The PDK used here is ASAP7 with modified .lib files: the timing, capacitance and power values were changed, while the .lef, .gds and wire RC files are unchanged. All results below are for the modified .lib, and differ from what the original PDK gives.

--- config.mk ---
export PLATFORM = asap7
export DESIGN_NAME = committed_store_buffer
export DESIGN_NICKNAME = d
export VERILOG_FILES = /design/src/rtl/committed_store_buffer.sv
export SDC_FILE = /design/constraint.sdc
export NUM_CORES = 1
export LEC_CHECK = 0
export CAP_MARGIN = 10
export CORE_MARGIN = 3
export CORE_UTILIZATION = 45
export CORNER = TC
export CTS_CLUSTER_DIAMETER = 10
export DETAILED_ROUTE_END_ITERATION = 16
export DONT_BUFFER_PORTS = 1
export SLEW_MARGIN = 20
export SYNTH_ARGS = -nofsm -noshare
export SYNTH_HDL_FRONTEND = slang
export SYNTH_SLANG_ARGS = --single-unit
export TC_NLDM_LIB_FILES = /design/modified/asap7sc7p5t_AO_RVT_TT_nldm_211120.lib /design/modified/asap7sc7p5t_INVBUF_RVT_TT_nldm_220122.lib /design/modified/asap7sc7p5t_OA_RVT_TT_nldm_211120.lib /design/modified/asap7sc7p5t_SIMPLE_RVT_TT_nldm_211120.lib /design/modified/asap7sc7p5t_SEQ_RVT_TT_nldm_220123.lib
--- constraint.sdc ---
# times in ps, capacitances in fF
create_clock -name clk -period 490 [get_ports clk]
set_input_delay 122.5 -clock clk [delete_from_list [all_inputs] [get_ports clk]]
set_output_delay 122.5 -clock clk [all_outputs]
set_load 2 [all_outputs]
--- src/rtl/committed_store_buffer.sv ---
// committed_store_buffer: post-commit store FIFO between ROB commit and the d-cache.
// Stores retire in order, drain one per handshake, and a combinational query
// flags loads that alias a buffered or incoming store.
// Optional feature macro: STORE_FWD_EN (forward youngest matching store data).
module committed_store_buffer #(
  parameter int unsigned DEPTH      = 8,
  parameter int unsigned ADDR_WIDTH = 32,
  parameter int unsigned DATA_WIDTH = 32
) (
  input  logic                    clk,
  input  logic                    rst_n,
  input  logic                    commit_valid,
  input  logic [ADDR_WIDTH-1:0]   commit_addr,
  input  logic [DATA_WIDTH-1:0]   commit_data,
  output logic                    commit_ready,
  output logic                    drain_valid,
  output logic [ADDR_WIDTH-1:0]   drain_addr,
  output logic [DATA_WIDTH-1:0]   drain_data,
  input  logic                    drain_ready,
  input  logic [ADDR_WIDTH-1:0]   ld_query_addr,
  output logic                    ld_query_hit,
  output logic [DATA_WIDTH-1:0]   ld_query_data,
  input  logic                    flush,
  output logic [$clog2(DEPTH):0]  count,
  output logic                    empty
);

  localparam int unsigned IW = $clog2(DEPTH);
  localparam int unsigned PW = IW + 1;

  typedef enum logic {IDLE, ISSUE} state_e;

  state_e                  state_q, state_d;
  logic [PW-1:0]           wr_ptr_q, wr_ptr_d;
  logic [PW-1:0]           rd_ptr_q, rd_ptr_d;
  logic [DEPTH-1:0]        valid_q, valid_d;
  logic [ADDR_WIDTH-1:0]   addr_q [DEPTH];
  logic [ADDR_WIDTH-1:0]   addr_d [DEPTH];
  logic [DATA_WIDTH-1:0]   data_q [DEPTH];
  logic [DATA_WIDTH-1:0]   data_d [DEPTH];

  logic [IW-1:0]           wr_idx;
  logic [IW-1:0]           rd_idx;
  logic [PW-1:0]           count_w;
  logic                    full_w;
  logic                    empty_w;
  logic                    commit_fire;
  logic                    drain_fire;

  // Committed stores are architectural; flush intentionally has no effect.
  logic unused_flush;
  assign unused_flush = flush;

  // Pointer-derived occupancy and handshake qualifiers.
  always_comb begin
    wr_idx      = wr_ptr_q[IW-1:0];
    rd_idx      = rd_ptr_q[IW-1:0];
    count_w     = wr_ptr_q - rd_ptr_q;
    empty_w     = (wr_ptr_q == rd_ptr_q);
    full_w      = (wr_idx == rd_idx) && (wr_ptr_q[IW] != rd_ptr_q[IW]);
    commit_fire = commit_valid && !full_w;
    drain_fire  = (state_q == ISSUE) && drain_ready;
  end

  // Storage and pointer next-state: write at wr_ptr on commit, retire at rd_ptr on drain.
  always_comb begin
    wr_ptr_d = wr_ptr_q;
    rd_ptr_d = rd_ptr_q;
    valid_d  = valid_q;
    addr_d   = addr_q;
    data_d   = data_q;
    if (commit_fire) begin
      valid_d[wr_idx] = 1'b1;
      addr_d[wr_idx]  = commit_addr;
      data_d[wr_idx]  = commit_data;
      wr_ptr_d        = wr_ptr_q + PW'(1);
    end
    if (drain_fire) begin
      valid_d[rd_idx] = 1'b0;
      rd_ptr_d        = rd_ptr_q + PW'(1);
    end
  end

  // Drain FSM next state: stay in ISSUE only while another entry remains behind the head.
  always_comb begin
    state_d = state_q;
    unique case (state_q)
      IDLE:    if (!empty_w) state_d = ISSUE;
      ISSUE:   if (drain_ready) state_d = (count_w >= PW'(2)) ? ISSUE : IDLE;
      default: state_d = IDLE;
    endcase
  end

  // State registers with asynchronous active-low reset.
  always_ff @(posedge clk or negedge rst_n) begin
    if (!rst_n) begin
      state_q  <= IDLE;
      wr_ptr_q <= '0;
      rd_ptr_q <= '0;
      valid_q  <= '0;
      for (int unsigned i = 0; i < DEPTH; i++) begin
        addr_q[i] <= '0;
        data_q[i] <= '0;
      end
    end else begin
      state_q  <= state_d;
      wr_ptr_q <= wr_ptr_d;
      rd_ptr_q <= rd_ptr_d;
      valid_q  <= valid_d;
      addr_q   <= addr_d;
      data_q   <= data_d;
    end
  end

  // Status and drain outputs; head fields are zeroed whenever nothing is presented.
  always_comb begin
    commit_ready = !full_w;
    count        = count_w;
    empty        = empty_w;
    drain_valid  = (state_q == ISSUE);
    drain_addr   = drain_valid ? addr_q[rd_idx] : '0;
    drain_data   = drain_valid ? data_q[rd_idx] : '0;
  end

  // Load query: scan oldest to youngest so the last match wins, then let the
  // incoming commit override as the youngest store of all.
  always_comb begin
    logic [IW-1:0] idx;
`ifdef STORE_FWD_EN
    logic [DATA_WIDTH-1:0] fwd;
    fwd = '0;
`endif
    idx          = '0;
    ld_query_hit = 1'b0;
    for (int unsigned i = 0; i < DEPTH; i++) begin
      idx = rd_idx + IW'(i);
      if (valid_q[idx] && (addr_q[idx] == ld_query_addr)) begin
        ld_query_hit = 1'b1;
`ifdef STORE_FWD_EN
        fwd = data_q[idx];
`endif
      end
    end
    if (commit_fire && (commit_addr == ld_query_addr)) begin
      ld_query_hit = 1'b1;
`ifdef STORE_FWD_EN
      fwd = commit_data;
`endif
    end
`ifdef STORE_FWD_EN
    ld_query_data = fwd;
`else
    ld_query_data = '0;
`endif
  end

endmodule

--- asap7_excerpts/config.mk ---
# Some lines of asap7/config.mk
# A value set with ?= is a default, which the design's own settings replace.
export DONT_USE_CELLS          = *x1p*_ASAP7* *xp*_ASAP7*
export DONT_USE_CELLS          += SDF* ICG*
export IO_PLACER_H             ?= M4
export IO_PLACER_V             ?= M5
export PLACE_DENSITY ?= 0.60
export MIN_ROUTING_LAYER       ?= M2
export MIN_CLK_ROUTING_LAYER   ?= M4
export MAX_ROUTING_LAYER       ?= M7
--- asap7_excerpts/tech.lef ---
# Some lines of asap7/lef/asap7_tech_1x_201209.lef
LAYER M1
  TYPE ROUTING ;
  DIRECTION VERTICAL ;
  PITCH 0.036 ;
  WIDTH 0.018 ;
END M1
LAYER M2
  TYPE ROUTING ;
  DIRECTION HORIZONTAL ;
  WIDTH 0.018 ;
  PITCH 0.045 0.036 ;
END M2
LAYER M3
  TYPE ROUTING ;
  DIRECTION VERTICAL ;
  PITCH 0.036 ;
  WIDTH 0.018 ;
END M3
LAYER M4
  TYPE ROUTING ;
  DIRECTION HORIZONTAL ;
  PITCH 0.048 ;
  WIDTH 0.024 ;
END M4
LAYER M5
  TYPE ROUTING ;
  DIRECTION VERTICAL ;
  PITCH 0.048 ;
  WIDTH 0.024 ;
END M5
LAYER M6
  TYPE ROUTING ;
  DIRECTION HORIZONTAL ;
  PITCH 0.064 ;
  WIDTH 0.032 ;
END M6
LAYER M7
  TYPE ROUTING ;
  DIRECTION VERTICAL ;
  PITCH 0.064 ;
  WIDTH 0.032 ;
  TYPE ROUTING ;
  DIRECTION VERTICAL ;
END M7
# Some lines of asap7/lef/asap7sc7p5t_28_R_1x_220121a.lef
SITE asap7sc7p5t
  CLASS CORE ;
  SIZE 0.054 BY 0.270 ;
END asap7sc7p5t
--- asap7_excerpts/setRC.tcl ---
# Some lines of asap7/setRC.tcl
# Resistance in kohm and capacitance in fF, per um of wire. Final timing uses extracted values instead.
set_layer_rc -layer M2 -resistance 4.62311E-02 -capacitance 1.84542E-01
set_layer_rc -layer M3 -resistance 3.63251E-02 -capacitance 1.53955E-01
set_layer_rc -layer M4 -resistance 2.03083E-02 -capacitance 1.89434E-01
set_layer_rc -layer M5 -resistance 1.93005E-02 -capacitance 1.71593E-01
set_layer_rc -layer M6 -resistance 1.18619E-02 -capacitance 1.76146E-01
set_layer_rc -layer M7 -resistance 1.25311E-02 -capacitance 1.47030E-01
set_wire_rc -signal -resistance 3.23151E-02 -capacitance 1.73323E-01
set_wire_rc -clock -resistance 5.13971E-02 -capacitance 1.44549E-01
--- asap7_excerpts/modified/cells.lib ---
/* modified .lib (not the original values) */
/* An excerpt, not the whole library; the values are the modified ones that the flow read. It holds,
   for a selection of cell families, the type with the most instances after synthesis of run 1. It
   also covers part of the worst setup path after synthesis of run 1. Some of that path's arcs have
   their delay table, with only the index points near the path's slews and loads. Of an arc's
   conditions, only those that set its delay on the path are kept. The other tables are samples, cut
   to their first index points. All files have the units and conditions of the first. Everything
   else is left out. */
/* /design/modified/asap7sc7p5t_AO_RVT_TT_nldm_211120.lib (modified) */
library (asap7sc7p5t_AO_RVT_TT_nldm_211120) {
  delay_model : table_lookup;
  capacitive_load_unit (1,ff);
  leakage_power_unit : "1pW";
  time_unit : "1ps";
  voltage_unit : "1V";
  nom_voltage : 0.7;
  lu_table_template (delay_template_7x7_x1) {
    variable_1 : input_net_transition;
    variable_2 : total_output_net_capacitance;
  }
  power_lut_template (power_template_7x7_x1) {
    variable_1 : input_transition_time;
    variable_2 : total_output_net_capacitance;
  }
  cell (AO21x1_ASAP7_75t_R) {
    area : 0.08748;
    leakage_power () {
      value : 64.3065;
    }
    pin (Y) {
      direction : output;
      function : "(A1 * A2) + (B)";
      internal_power () {
        related_pin : "B";
        when : "(!A1 * !A2)";
        rise_power (power_template_7x7_x1) {
          index_1 ("5, 10, 20");
          index_2 ("0.72, 1.44, 2.88");
          values ( \
            "0.075804, 0.0788445, 0.0813337", \
            "0.072684, 0.0755528, 0.0781335", \
            "0.069627, 0.0720448, 0.0753015" \
          );
        }
      }
    }
    pin (A1) {
      direction : input;
      capacitance : 0.511543;
      rise_capacitance : 0.511543;
      fall_capacitance : 0.503681;
    }
    pin (A2) {
      direction : input;
      capacitance : 0.524418;
      rise_capacitance : 0.524418;
      fall_capacitance : 0.524041;
    }
    pin (B) {
      direction : input;
      capacitance : 0.525078;
      rise_capacitance : 0.519349;
      fall_capacitance : 0.525078;
    }
  }
  cell (AO33x2_ASAP7_75t_R) {
    area : 0.1458;
    pin (Y) {
      direction : output;
      function : "(A1 * A2 * A3) + (B1 * B2 * B3)";
      timing () {
        related_pin : "B3";
        timing_sense : positive_unate;
        timing_type : combinational;
        when : "(A1 * A2 * !A3 * B1 * B2)";
        cell_fall (delay_template_7x7_x1) {
          index_1 ("5, 10");
          index_2 ("1.44, 2.88");
          values ( \
            "27.4081, 30.2482", \
            "28.3658, 31.2075" \
          );
        }
      }
    }
    pin (A1) {
      direction : input;
      capacitance : 0.453272;
      rise_capacitance : 0.448784;
      fall_capacitance : 0.453272;
    }
    pin (A2) {
      direction : input;
      capacitance : 0.394649;
      rise_capacitance : 0.394649;
      fall_capacitance : 0.391947;
    }
    pin (A3) {
      direction : input;
      capacitance : 0.425192;
      rise_capacitance : 0.425192;
      fall_capacitance : 0.422041;
    }
    pin (B1) {
      direction : input;
      capacitance : 0.48341;
      rise_capacitance : 0.483071;
      fall_capacitance : 0.48341;
    }
    pin (B2) {
      direction : input;
      capacitance : 0.430457;
      rise_capacitance : 0.430457;
      fall_capacitance : 0.423941;
    }
    pin (B3) {
      direction : input;
      capacitance : 0.449911;
      rise_capacitance : 0.449911;
      fall_capacitance : 0.442767;
    }
  }
}
/* /design/modified/asap7sc7p5t_INVBUF_RVT_TT_nldm_220122.lib (modified) */
library (asap7sc7p5t_INVBUF_RVT_TT_nldm_211120) {
  lu_table_template (delay_template_7x7_x1) {
    variable_1 : input_net_transition;
    variable_2 : total_output_net_capacitance;
  }
  cell (BUFx2_ASAP7_75t_R) {
    area : 0.0729;
    leakage_power () {
      value : 105.048;
    }
    pin (Y) {
      direction : output;
      function : "A";
      timing () {
        related_pin : "A";
        timing_sense : positive_unate;
        timing_type : combinational;
        cell_fall (delay_template_7x7_x1) {
          index_1 ("10, 20, 40");
          index_2 ("2.88, 5.76, 11.52");
          values ( \
            "22.2957, 27.3486, 36.6401", \
            "25.7463, 30.7349, 40.1244", \
            "32.0847, 37.1575, 46.4865" \
          );
        }
      }
    }
    pin (A) {
      direction : input;
      capacitance : 0.705248;
      rise_capacitance : 0.705248;
      fall_capacitance : 0.705184;
    }
  }
  cell (INVx1_ASAP7_75t_R) {
    area : 0.04374;
    leakage_power () {
      value : 41.4386;
    }
    pin (Y) {
      direction : output;
      function : "!A";
      timing () {
        related_pin : "A";
        timing_sense : negative_unate;
        timing_type : combinational;
        cell_fall (delay_template_7x7_x1) {
          index_1 ("20, 40");
          index_2 ("1.44, 2.88, 5.76");
          values ( \
            "9.76324, 13.4332, 20.2188", \
            "13.0105, 17.9457, 25.5858" \
          );
        }
      }
    }
    pin (A) {
      direction : input;
      capacitance : 0.725316;
      rise_capacitance : 0.725316;
      fall_capacitance : 0.724987;
    }
  }
}
/* /design/modified/asap7sc7p5t_OA_RVT_TT_nldm_211120.lib (modified) */
library (asap7sc7p5t_OA_RVT_TT_nldm_211120) {
  lu_table_template (delay_template_7x7_x1) {
    variable_1 : input_net_transition;
    variable_2 : total_output_net_capacitance;
  }
  power_lut_template (power_template_7x7_x1) {
    variable_1 : input_transition_time;
    variable_2 : total_output_net_capacitance;
  }
  cell (OA211x2_ASAP7_75t_R) {
    area : 0.11664;
    leakage_power () {
      value : 109.328;
    }
    pin (Y) {
      direction : output;
      function : "(A1 * B * C) + (A2 * B * C)";
      timing () {
        related_pin : "C";
        timing_sense : positive_unate;
        timing_type : combinational;
        when : "(A1 * A2 * B)";
        cell_fall (delay_template_7x7_x1) {
          index_1 ("5, 10");
          index_2 ("1.44, 2.88");
          values ( \
            "35.1555, 39.0077", \
            "36.7155, 40.5901" \
          );
        }
      }
      internal_power () {
        related_pin : "C";
        when : "(!A1 * A2 * B)";
        rise_power (power_template_7x7_x1) {
          index_1 ("5, 10");
          index_2 ("1.44, 2.88");
          values ( \
            "0.096699, 0.0998753", \
            "0.0956862, 0.098934" \
          );
        }
      }
    }
    pin (A1) {
      direction : input;
      capacitance : 0.453926;
      rise_capacitance : 0.449304;
      fall_capacitance : 0.453926;
    }
    pin (A2) {
      direction : input;
      capacitance : 0.480724;
      rise_capacitance : 0.480485;
      fall_capacitance : 0.480724;
    }
    pin (B) {
      direction : input;
      capacitance : 0.366245;
      rise_capacitance : 0.366245;
      fall_capacitance : 0.360421;
    }
    pin (C) {
      direction : input;
      capacitance : 0.376142;
      rise_capacitance : 0.376142;
      fall_capacitance : 0.368146;
    }
  }
}
/* /design/modified/asap7sc7p5t_SIMPLE_RVT_TT_nldm_211120.lib (modified) */
library (asap7sc7p5t_SIMPLE_RVT_TT_nldm_211120) {
  lu_table_template (delay_template_7x7_x1) {
    variable_1 : input_net_transition;
    variable_2 : total_output_net_capacitance;
  }
  cell (AND2x2_ASAP7_75t_R) {
    area : 0.08748;
    leakage_power () {
      value : 68.9016;
    }
    pin (Y) {
      direction : output;
      function : "(A * B)";
    }
    pin (A) {
      direction : input;
      capacitance : 0.671823;
      rise_capacitance : 0.671823;
      fall_capacitance : 0.653443;
    }
    pin (B) {
      direction : input;
      capacitance : 0.731588;
      rise_capacitance : 0.731175;
      fall_capacitance : 0.731588;
    }
  }
  cell (AND4x1_ASAP7_75t_R) {
    area : 0.10206;
    pin (Y) {
      direction : output;
      function : "(A * B * C * D)";
      timing () {
        related_pin : "D";
        timing_sense : positive_unate;
        timing_type : combinational;
        cell_fall (delay_template_7x7_x1) {
          index_1 ("5, 10, 20");
          index_2 ("0.72, 1.44, 2.88");
          values ( \
            "13.891, 16.2899, 20.6187", \
            "15.4389, 17.8428, 22.1669", \
            "18.6344, 20.9982, 25.3281" \
          );
        }
      }
    }
    pin (A) {
      direction : input;
      capacitance : 0.826522;
      rise_capacitance : 0.824914;
      fall_capacitance : 0.826522;
    }
    pin (B) {
      direction : input;
      capacitance : 0.768004;
      rise_capacitance : 0.768004;
      fall_capacitance : 0.752225;
    }
    pin (C) {
      direction : input;
      capacitance : 0.763533;
      rise_capacitance : 0.763533;
      fall_capacitance : 0.745165;
    }
    pin (D) {
      direction : input;
      capacitance : 0.789213;
      rise_capacitance : 0.789213;
      fall_capacitance : 0.771175;
    }
  }
  cell (FAx1_ASAP7_75t_R) {
    area : 0.20412;
    leakage_power () {
      value : 152.776;
    }
    pin (CON) {
      direction : output;
      function : "(!A * !B) + (!A * !CI) + (!B * !CI)";
      timing () {
        related_pin : "A";
        timing_sense : negative_unate;
        timing_type : combinational;
        cell_rise (delay_template_7x7_x1) {
          index_1 ("5, 10, 20");
          index_2 ("0.72, 1.44, 2.88");
          values ( \
            "11.4633, 14.826, 21.5146", \
            "12.4181, 15.8129, 22.4934", \
            "14.1267, 17.5173, 24.2243" \
          );
        }
      }
    }
    pin (SN) {
      direction : output;
      function : "(A * B * !CI) + (A * !B * CI) + (!A * B * CI) + (!A * !B * !CI)";
    }
    pin (A) {
      direction : input;
      capacitance : 2.0462;
      rise_capacitance : 2.04208;
      fall_capacitance : 2.0462;
    }
    pin (B) {
      direction : input;
      capacitance : 2.23632;
      rise_capacitance : 2.23536;
      fall_capacitance : 2.23632;
    }
    pin (CI) {
      direction : input;
      capacitance : 1.6738;
      rise_capacitance : 1.67138;
      fall_capacitance : 1.6738;
    }
  }
  cell (NAND2x1_ASAP7_75t_R) {
    area : 0.08748;
    leakage_power () {
      value : 59.3031;
    }
    pin (Y) {
      direction : output;
      function : "(!A) + (!B)";
      timing () {
        related_pin : "A";
        timing_sense : negative_unate;
        timing_type : combinational;
        cell_rise (delay_template_7x7_x1) {
          index_1 ("5, 10, 20");
          index_2 ("0.72, 1.44");
          values ( \
            "7.26397, 9.33891", \
            "8.46475, 10.6078", \
            "11.0255, 13.1281" \
          );
        }
      }
    }
    pin (A) {
      direction : input;
      capacitance : 1.16842;
      rise_capacitance : 1.16842;
      fall_capacitance : 1.12569;
    }
    pin (B) {
      direction : input;
      capacitance : 1.16859;
      rise_capacitance : 1.16683;
      fall_capacitance : 1.16859;
    }
  }
  cell (NOR2x1_ASAP7_75t_R) {
    area : 0.08748;
    leakage_power () {
      value : 63.1884;
    }
    pin (Y) {
      direction : output;
      function : "(!A * !B)";
      timing () {
        related_pin : "A";
        timing_sense : negative_unate;
        timing_type : combinational;
        cell_rise (delay_template_7x7_x1) {
          index_1 ("5, 10, 20");
          index_2 ("0.72, 1.44, 2.88");
          values ( \
            "5.31779, 6.92535, 10.0923", \
            "6.17932, 7.79957, 10.9829", \
            "7.54718, 9.3501, 12.5506" \
          );
        }
      }
    }
    pin (A) {
      direction : input;
      capacitance : 1.14155;
      rise_capacitance : 1.09867;
      fall_capacitance : 1.14155;
    }
    pin (B) {
      direction : input;
      capacitance : 1.15959;
      rise_capacitance : 1.15959;
      fall_capacitance : 1.15677;
    }
  }
  cell (OR3x1_ASAP7_75t_R) {
    area : 0.08748;
    leakage_power () {
      value : 60.2598;
    }
    pin (Y) {
      direction : output;
      function : "(A) + (B) + (C)";
      timing () {
        related_pin : "A";
        timing_sense : positive_unate;
        timing_type : combinational;
        cell_fall (delay_template_7x7_x1) {
          index_1 ("10, 20, 40");
          index_2 ("0.72, 1.44");
          values ( \
            "22.7678, 25.8241", \
            "25.2075, 28.2565", \
            "29.8589, 32.9768" \
          );
        }
      }
    }
    pin (A) {
      direction : input;
      capacitance : 0.68615;
      rise_capacitance : 0.68615;
      fall_capacitance : 0.683718;
    }
    pin (B) {
      direction : input;
      capacitance : 0.641552;
      rise_capacitance : 0.628422;
      fall_capacitance : 0.641552;
    }
    pin (C) {
      direction : input;
      capacitance : 0.641884;
      rise_capacitance : 0.627529;
      fall_capacitance : 0.641884;
    }
  }
  cell (TIEHIx1_ASAP7_75t_R) {
    area : 0.04374;
    leakage_power () {
      value : 0.73654;
    }
    pin (H) {
      direction : output;
      function : "1";
    }
  }
  cell (XNOR2x2_ASAP7_75t_R) {
    area : 0.16038;
    leakage_power () {
      value : 205.787;
    }
    pin (Y) {
      direction : output;
      function : "(A * B) + (!A * !B)";
      timing () {
        related_pin : "A";
        timing_sense : positive_unate;
        timing_type : combinational;
        when : "B";
        cell_rise (delay_template_7x7_x1) {
          index_1 ("5, 10, 20");
          index_2 ("1.44, 2.88, 5.76");
          values ( \
            "17.4284, 20.3697, 25.4208", \
            "18.3473, 21.2882, 26.3404", \
            "20.1366, 23.0677, 28.1011" \
          );
        }
      }
    }
    pin (A) {
      direction : input;
      capacitance : 1.29363;
      rise_capacitance : 1.28796;
      fall_capacitance : 1.29363;
    }
    pin (B) {
      direction : input;
      capacitance : 1.25066;
      rise_capacitance : 1.25066;
      fall_capacitance : 1.11157;
    }
  }
}
/* /design/modified/asap7sc7p5t_SEQ_RVT_TT_nldm_220123.lib (modified) */
library (asap7sc7p5t_SEQ_RVT_TT_nldm_220123) {
  lu_table_template (delay_template_7x7) {
    variable_1 : input_net_transition;
    variable_2 : total_output_net_capacitance;
  }
  power_lut_template (passive_power_template_7x1) {
    variable_1 : input_transition_time;
  }
  cell (DFFASRHQNx1_ASAP7_75t_R) {
    area : 0.37908;
    leakage_power () {
      value : 161.591;
    }
    pin (QN) {
      direction : output;
      function : "IQN";
      timing () {
        related_pin : "CLK";
        timing_sense : non_unate;
        timing_type : rising_edge;
        cell_rise (delay_template_7x7) {
          index_1 ("5, 10");
          index_2 ("0.72, 1.44");
          values ( \
            "35.9002, 39.5308", \
            "37.1075, 40.7369" \
          );
        }
      }
    }
    pin (CLK) {
      direction : input;
      capacitance : 0.430496;
      rise_capacitance : 0.430496;
      fall_capacitance : 0.428819;
      internal_power () {
        when : "(!D * !RESETN * !SETN * !QN)";
        rise_power (passive_power_template_7x1) {
          index_1 ("5, 10");
          values ( \
            "0.165549, 0.163747" \
          );
        }
      }
    }
    pin (D) {
      direction : input;
      capacitance : 0.522361;
      rise_capacitance : 0.522361;
      fall_capacitance : 0.519642;
    }
    pin (RESETN) {
      direction : input;
      capacitance : 0.688005;
      rise_capacitance : 0.688005;
      fall_capacitance : 0.685711;
    }
    pin (SETN) {
      direction : input;
      capacitance : 1.00389;
      rise_capacitance : 1.00183;
      fall_capacitance : 1.00389;
    }
    ff (IQN,IQNN) {
      clear : "!SETN";
      clocked_on : "CLK";
      next_state : "!D";
      preset : "!RESETN";
    }
  }
}
The following results are with the modified .lib, not the original.
# Use of the excerpt's cells after synthesis of run 1
# cell_type n area_um2
set synth_cell_usage {}
lappend synth_cell_usage {AO21x1 671 58.699}
lappend synth_cell_usage {DFFASRHQNx1 529 200.533}
lappend synth_cell_usage {OA211x2 517 60.303}
lappend synth_cell_usage {AND2x2 448 39.191}
lappend synth_cell_usage {INVx1 427 18.677}
lappend synth_cell_usage {NAND2x1 416 36.392}
lappend synth_cell_usage {BUFx2 389 28.358}
lappend synth_cell_usage {OR3x1 245 21.433}
lappend synth_cell_usage {NOR2x1 185 16.184}
lappend synth_cell_usage {XNOR2x2 169 27.104}
lappend synth_cell_usage {AND4x1 57 5.817}
lappend synth_cell_usage {AO33x2 6 0.875}
lappend synth_cell_usage {FAx1 2 0.408}
lappend synth_cell_usage {TIEHIx1 1 0.044}
lappend synth_cell_usage {{other types (34)} 820 97.511}
lappend synth_cell_usage {{all cells} 4882 611.529}

# Cell delays on the worst setup path before layout of run 1
# OpenSTA, ideal clock, no wires.
dict set report synth_path_start {
  path_kind {input to output}
  port_arrival_ps 122.5
}
# cell_type pins edges input_slew_ps fanout load_cap_fF arc_delay_ps
set synth_path_arcs {}
lappend synth_path_arcs {BUFx2 A->Y rise->rise 0.0 8 7.37 26.8}
lappend synth_path_arcs {INVx1 A->Y rise->fall 34.4 3 2.18 14.4}
lappend synth_path_arcs {BUFx2 A->Y fall->fall 16.3 10 6.57 30.8}
lappend synth_path_arcs {OR3x1 A->Y fall->fall 25.3 1 0.37 24.9}
lappend synth_path_arcs {OA211x2 C->Y fall->fall 8.3 1 0.77 34.4}
lappend synth_path_arcs {AND4x1 D->Y fall->fall 12.6 1 0.77 16.4}
lappend synth_path_arcs {AND4x1 D->Y fall->fall 7.8 1 0.44 13.8}
lappend synth_path_arcs {AO33x2 B3->Y fall->fall 6.0 1 0.59 25.9}
lappend synth_path_arcs {OR5x2 E->Y fall->fall 8.4 1 2.00 49.7}
dict set report synth_path_end {
  arrival_time_ps 359.8
  t_required_ps 367.5
  path_slack_ps 7.7
}

The following results are with the modified .lib, not the original.
==> results of run 1 <==
-- worst paths after layout --
check | endpoint | slack (ps) | cells past startpoint
max in group asynchronous | data_q[12] | 126 | 4
worst max register to register | addr_q[196] | 0.1 | 13
worst min-delay path | data_q[35] | 12 | 1
worst max-delay path | ld_query_hit | -157 | 11
min in group asynchronous | addr_q[10] | 21 | 1
worst min register to register | valid_q[4] | 44 | 1
-- layout make-up --
class                           count  area share
Sequential cell                   529       0.288
Clock buffer                       50      0.0208
Multi-Input combinational cell   3452       0.514
Tie cell                          561      0.0353
Timing Repair Buffer              449      0.0920
Clock inverter                     22     0.00771
Tap cell                          338      0.0142
Inverter                          429      0.0274
-- power groups by stage --
stage               clock (W)  combinational [W]  sequential, W
detailed placement          0            0.00823        0.00178
global route          0.00103            0.00909        0.00180
CTS                  0.000981            0.00832        0.00176
floorplan                   0            0.00639        0.00173
global placement            0            0.00820        0.00177
finish               0.000980            0.00887        0.00177
-- layer usage --
metal	global-route usage	vias up	wire length, um
M7	0.000508	-	8
M6	0.000197	2	31
M5	0.0388	31	1060
M4	0.0577	558	3390
M3	0.258	4578	10300
M2	0.288	29400	7170
M1	-	17500	-
-- repair_timing --
item	in CTS	in global routing
pin swaps	5	24
cloned	3	45
hold buffers	3	0
resized for setup	53	238
setup endpoints to repair	68	74
setup buffers	4	43
hold endpoints to repair	22	0
-- critical path, stage by stage (launching register included) --
cell and delay (ps):
DFFASRHQNx1 49, BUFx10 32, BUFx16f 49, NAND2x1 16, OA211x2 32, OR3x1 16
OA21x2 21, XNOR2x2 30, OA211x2 37, AND4x1 21, AND5x1 20, OR5x2 54
-- sequential cells by signal, summed over array words and instances, names as in the netlist --
register	count
addr_q	256
data_q	256
valid_q	8
rd_ptr_q	4
wr_ptr_q	4
drain_valid	1
-- stage by stage --
step	total power, W	worst slack (ps)	util
3_3_place_gp	0.00997	-23.5	0.484
3_5_place_dp	0.0100	-25.1	0.484
6_report	0.0116	-157	0.518
2_1_floorplan	0.00812	7.68	-
4_1_cts	0.0111	-142	0.501
5_1_grt	0.0119	-159	0.518
-- placed cells by master (no fill, tap or decap), types with 26 or more instances in the layout --
cell type,n
AND4x1,57
INVx1,422
NOR2x1,183
AO21x1,663
BUFx3,218
OR3x1,243
TIELOx1,32
TIEHIx1,529
AND2x2,439
DFFASRHQNx1,529
OAI21x1,45
AO221x1,48
NAND2x1,411
OA211x2,517
AOI21x1,102
BUFx6f,122
AND3x1,32
BUFx12f,56
AND3x2,32
OR2x2,26
AOI211x1,66
OA21x2,209
XNOR2x2,169
BUFx16f,50
-- cell families (layout without fill, tap and decap cells) --
| kind of cell | count (synthesis) | count (layout) | synth area share |
|---|---|---|---|
| XOR/XNOR | 180 | 180 | 0.0472 |
| other | 2 | 561 | 0.000143 |
| AO/OA/AOI/OAI | 1766 | 1766 | 0.314 |
| adder cells (fa/ha/maj) | 2 | 2 | 0.000668 |
| flip-flops | 529 | 529 | 0.328 |
| AND/OR/NAND/NOR | 1502 | 1504 | 0.220 |
| buffers and inverters | 901 | 950 | 0.0898 |
==> run metrics, run 1 <==
DP Cell Count 5658; CP Launch Type flip-flop; total CTS buffers 40; commonest cells in the netlist 671 x AO21x1, 529 x DFFASRHQNx1, 517 x OA211x2; Worst Path Required 368 ps; sequential-to-total area share from yosys stat 0.328; first-iteration detailed-routing DRC count 1455; Cells after Synth 4882; clock network power share 0.084; max-cap violations 0; Layout area overhead 13.8%; Leakage 338 nW; Slew @ Worst Pin 300 ps; r2r startpoint rd_ptr_q[1]; PortBufs 0; hpwl dp 15100 um; unrepaired setup endpoints after global routing true; CTS tree built; Int Power 0.00512 W; Die ar. 1840 um2; Cell Rows 135; post-synth cell types 48; CTS H-tree lvls 2; Max Fclk 1550 MHz; area post-placement 650 um2; CP Capture Type output pin; Slew headroom 0.0623; Worst EP arrival 524 ps; Clk Latency, worst-skew pair 110 ps; synth top area cells DFFASRHQNx1 33%, OA211x2 9.9%, AO21x1 9.6%; Longest Clk Path Bufs 3; PD cells 16700 nW/um2; Worst Path Class, Setup reg -> out; sequential fraction of design power 0.152; Routed WL 21900 um; fill cell count 7212; Register Area 201 um2; crit-path max FO 52; Syn. warnings 1; crit path launch rd_ptr_q[1]; largest net degree at the start of global routing 169; global placer's final weighted congestion 0.714; post-route cell area 696 um2; Peak VDD IR 5.14 mV; clock slew at reported path FFs 21 ps; Die H 42.9 um; Final WS setup -157 ps; vias in the first global route 41800; Final min period 647 ps; diodes inserted 0; drt first pass iters 6; top-count cell post-synth AO21x1; top cell type's share of synthesized area 0.328; Hold Fails Final Rpt 0; Clock Skew 15.6 ps; share of synthesized registers carrying an async set or reset 1.00; Finished Layout Cells 5830; post-DR wirelength/cell 3.76 um; via density per instance 8.94; Post-Syn Area 612 um2; failing checks setup timing; Gate power share 0.764; ys flop type DFFASRHQNx1; Final Cycle Share 1.32; worst hold path startpoint commit_data[3]; Die Wd 42.9 um; vias 52100; share of layout cells above drive strength 1 0.364; first-pass GRT wire length 29000 um; Synth area leader DFFASRHQNx1; HP Class in -> reg; CTS Sinks 529; Psw 0.00650 W; gr usage total 0.131; Final #Nets 5565; DRC violations left 0; gr ovfl total 0; outcome finished with violations; #FFs+latches synth 529; Hold Worst Slack 11.7 ps; net switching fraction of the power 0.559; Syn Area/Cell 0.125 um2; ANT nets after route 0; Total Neg Setup Slack -1646 ps; Root Driver BUFx8; I/O pin cnt 205; total core area 1340 um2; initial core utilization 0.456; multi-input gate area in the final layout 358 um2; setup violators final 56; Final Max Tran Viols 0
Note: power is estimated with default switching activity, not from simulation.
==> run 2, diff against run 1 <==
--- a/config.mk
+++ b/config.mk
@@ -12,6 +12,7 @@
 export CTS_CLUSTER_DIAMETER = 10
 export DETAILED_ROUTE_END_ITERATION = 16
 export DONT_BUFFER_PORTS = 1
+export PLACE_DENSITY = 0.62
 export SLEW_MARGIN = 20
 export SYNTH_ARGS = -nofsm -noshare
 export SYNTH_HDL_FRONTEND = slang
The following results are with the modified .lib, not the original.
==> run 2 against run 1 <==
Effect of this change: the flow still finishes with violations (setup timing); first-iteration DRC count grew 3.7%; critical path type unchanged; sequential cell count stayed put; count of clock-buffer cells in the layout is 4 lower; critical path depth increased by 1; power is 2.6% lower; combinational power down 3.0%; core utilization shrank 1.3 points; routed wire length fell by 2.1%.
==> run metrics, run 2 (synthesized netlist as in run 1, its figures left out) <==
CP Capture Type output pin; PortBufs 0 (unchanged); total CTS buffers 39 (-2.5%); PD cells 16700 nW/um2 (-0.13%); Clk Latency, worst-skew pair 110 ps (about the same); Peak VDD IR 6.68 mV (+30%); Hold Worst Slack 8.91 ps (-2.84 ps); Final WS setup -153 ps (+3.63 ps); Total Power 0.0113 W (-2.6%); clock slew at reported path FFs 26 ps (+6 ps); total core area 1340 um2 (unchanged); failing checks setup timing; crit path launch rd_ptr_q[1]; max-cap violations 0 (unchanged); Die H 42.9 um (unchanged); DRC violations left 0 (unchanged); CP Launch Type flip-flop; ANT nets after route 0 (unchanged); CTS H-tree lvls 2 (unchanged); vias in the first global route 42400 (+1.4%); I/O pin cnt 205 (unchanged); Total Neg Setup Slack -1224 ps (+422 ps); post-DR wirelength/cell 3.73 um (-0.96%); CTS Sinks 529 (unchanged); initial core utilization 0.456 (unchanged); Layout area overhead 10.9%; Final #Nets 5499 (-1.2%); hpwl dp 15200 um (+0.47%); HP Class in -> reg; first-iteration detailed-routing DRC count 1509 (+3.7%); Worst EP arrival 520 ps (-4 ps); commonest cells after routing, fill and taps aside 667 x AO21x1, 529 x DFFASRHQNx1, 529 x TIEHIx1, 517 x OA211x2, 443 x AND2x2; vias 51700 (-0.83%); share of layout cells above drive strength 1 0.352 (-0.0119); diodes inserted 0 (unchanged); gr ovfl total 0 (unchanged); Longest Clk Path Bufs 3 (unchanged); unrepaired setup endpoints after global routing true; drt first pass iters 5 (-1); global placer's final weighted congestion 0.757 (+6.1%); Worst Path Class, Setup reg -> out; Max Fclk 1560 MHz (+0.56%); commonest non-fill, non-tap cell in the layout AO21x1; Final Max Tran Viols 0 (unchanged); Hold Fails Final Rpt 0 (unchanged); Clock Skew 15.1 ps (-0.496 ps); crit-path max FO 18 (-65%); worst hold path startpoint commit_data[16]; Post-CTS Hold Buffers 0 (-3); via density per instance 8.97 (+0.32%); Die Wd 42.9 um (unchanged); setup violators final 58 (+3.6%); Slew @ Worst Pin 271 ps (-29.4 ps); Cell Rows 135 (unchanged); top flop regs addr_q x256, data_q x256, valid_q x8; Die ar. 1840 um2 (unchanged); outcome finished with violations; Slew headroom 0.154 (+0.0920); Final min period 643 ps (-3.63 ps); Root Driver BUFx8; Leakage 318 nW (-5.9%); gr usage total 0.132 (+0.00103); Worst Path Required 368 ps (about the same); CTS tree built; Routed WL 21500 um (-2.1%); first-pass GRT wire length 29200 um (+0.76%); Final Cycle Share 1.31 (-0.00740); largest net degree at the start of global routing 170 (+0.59%); r2r startpoint rd_ptr_q[2]
==> run 2: power breakdown <==
group	switching [W]	internal, W	leakage (nW)	total, W
Clock	0.000606	0.000335	19.4	0.000941
Sequential	0.000482	0.00129	49.8	0.00177
Combinational	0.00529	0.00332	249	0.00860
==> run 2: timing repair <==
item,CTS,global route
endpoints found under the hold margin,0,0
cloned,10,2
setup buffers,18,11
setup endpoints to repair,66,66
resized for setup,111,32
pin swaps,16,34
==> run 2: through the flow <==
step / worst slack [ps] / std cells / util / cell area (um2)
after floorplan: 7.68 / 5441 / - / 636
after global placement: -21.7 / 5650 / 0.483 / 648
after detailed placement: -25.2 / 5651 / 0.483 / 649
after CTS: -137 / 5749 / 0.503 / 675
after global routing: -153 / 5763 / 0.505 / 678
final: -153 / 5763 / 0.505 / 678
==> run 2: layout make-up <==
type / count / area (um2)
multi-input combinational: 3451 / 357
timing repair buffer: 385 / 49.3
tie: 561 / 24.5
clock inverter: 24 / 5.13
tap: 338 / 9.86
clock buffer: 46 / 13.2
inverter: 429 / 19.0
sequential: 529 / 201
fill: 7294 / 664
==> run 2: path summary, 6_finish.rpt <==
path                           endpoint  slack (ps)  depth (start not counted)
setup / recovery           ld_query_hit        -153                         12
max in group asynchronous   rd_ptr_q[2]         178                          2
min in group asynchronous   addr_q[169]          11                          0
hold reg to reg              valid_q[6]          44                          1
hold / removal               data_q[48]           9                          1
setup reg to reg            data_q[152]         0.9                         12
==> run 2: routing by layer <==
layer | track usage | routed length [um]
M7 | 0.00233 | 43
M4 | 0.0557 | 3480
M2 | 0.290 | 6900
M3 | 0.260 | 9930
M5 | 0.0396 | 1040
M6 | 0.00243 | 85
==> run 2: worst max-delay path: stages (launching register included) <==
cell	delay [ps]
DFFASRHQNx1	49
BUFx10	31
BUFx12f	36
BUFx6f	24
NAND2x1	9
OA21x2	29
AOI21x1	9
OR3x1	28
OA211x2	39
AND4x1	20
AND5x1	24
AO33x2	26
OR5x2	55
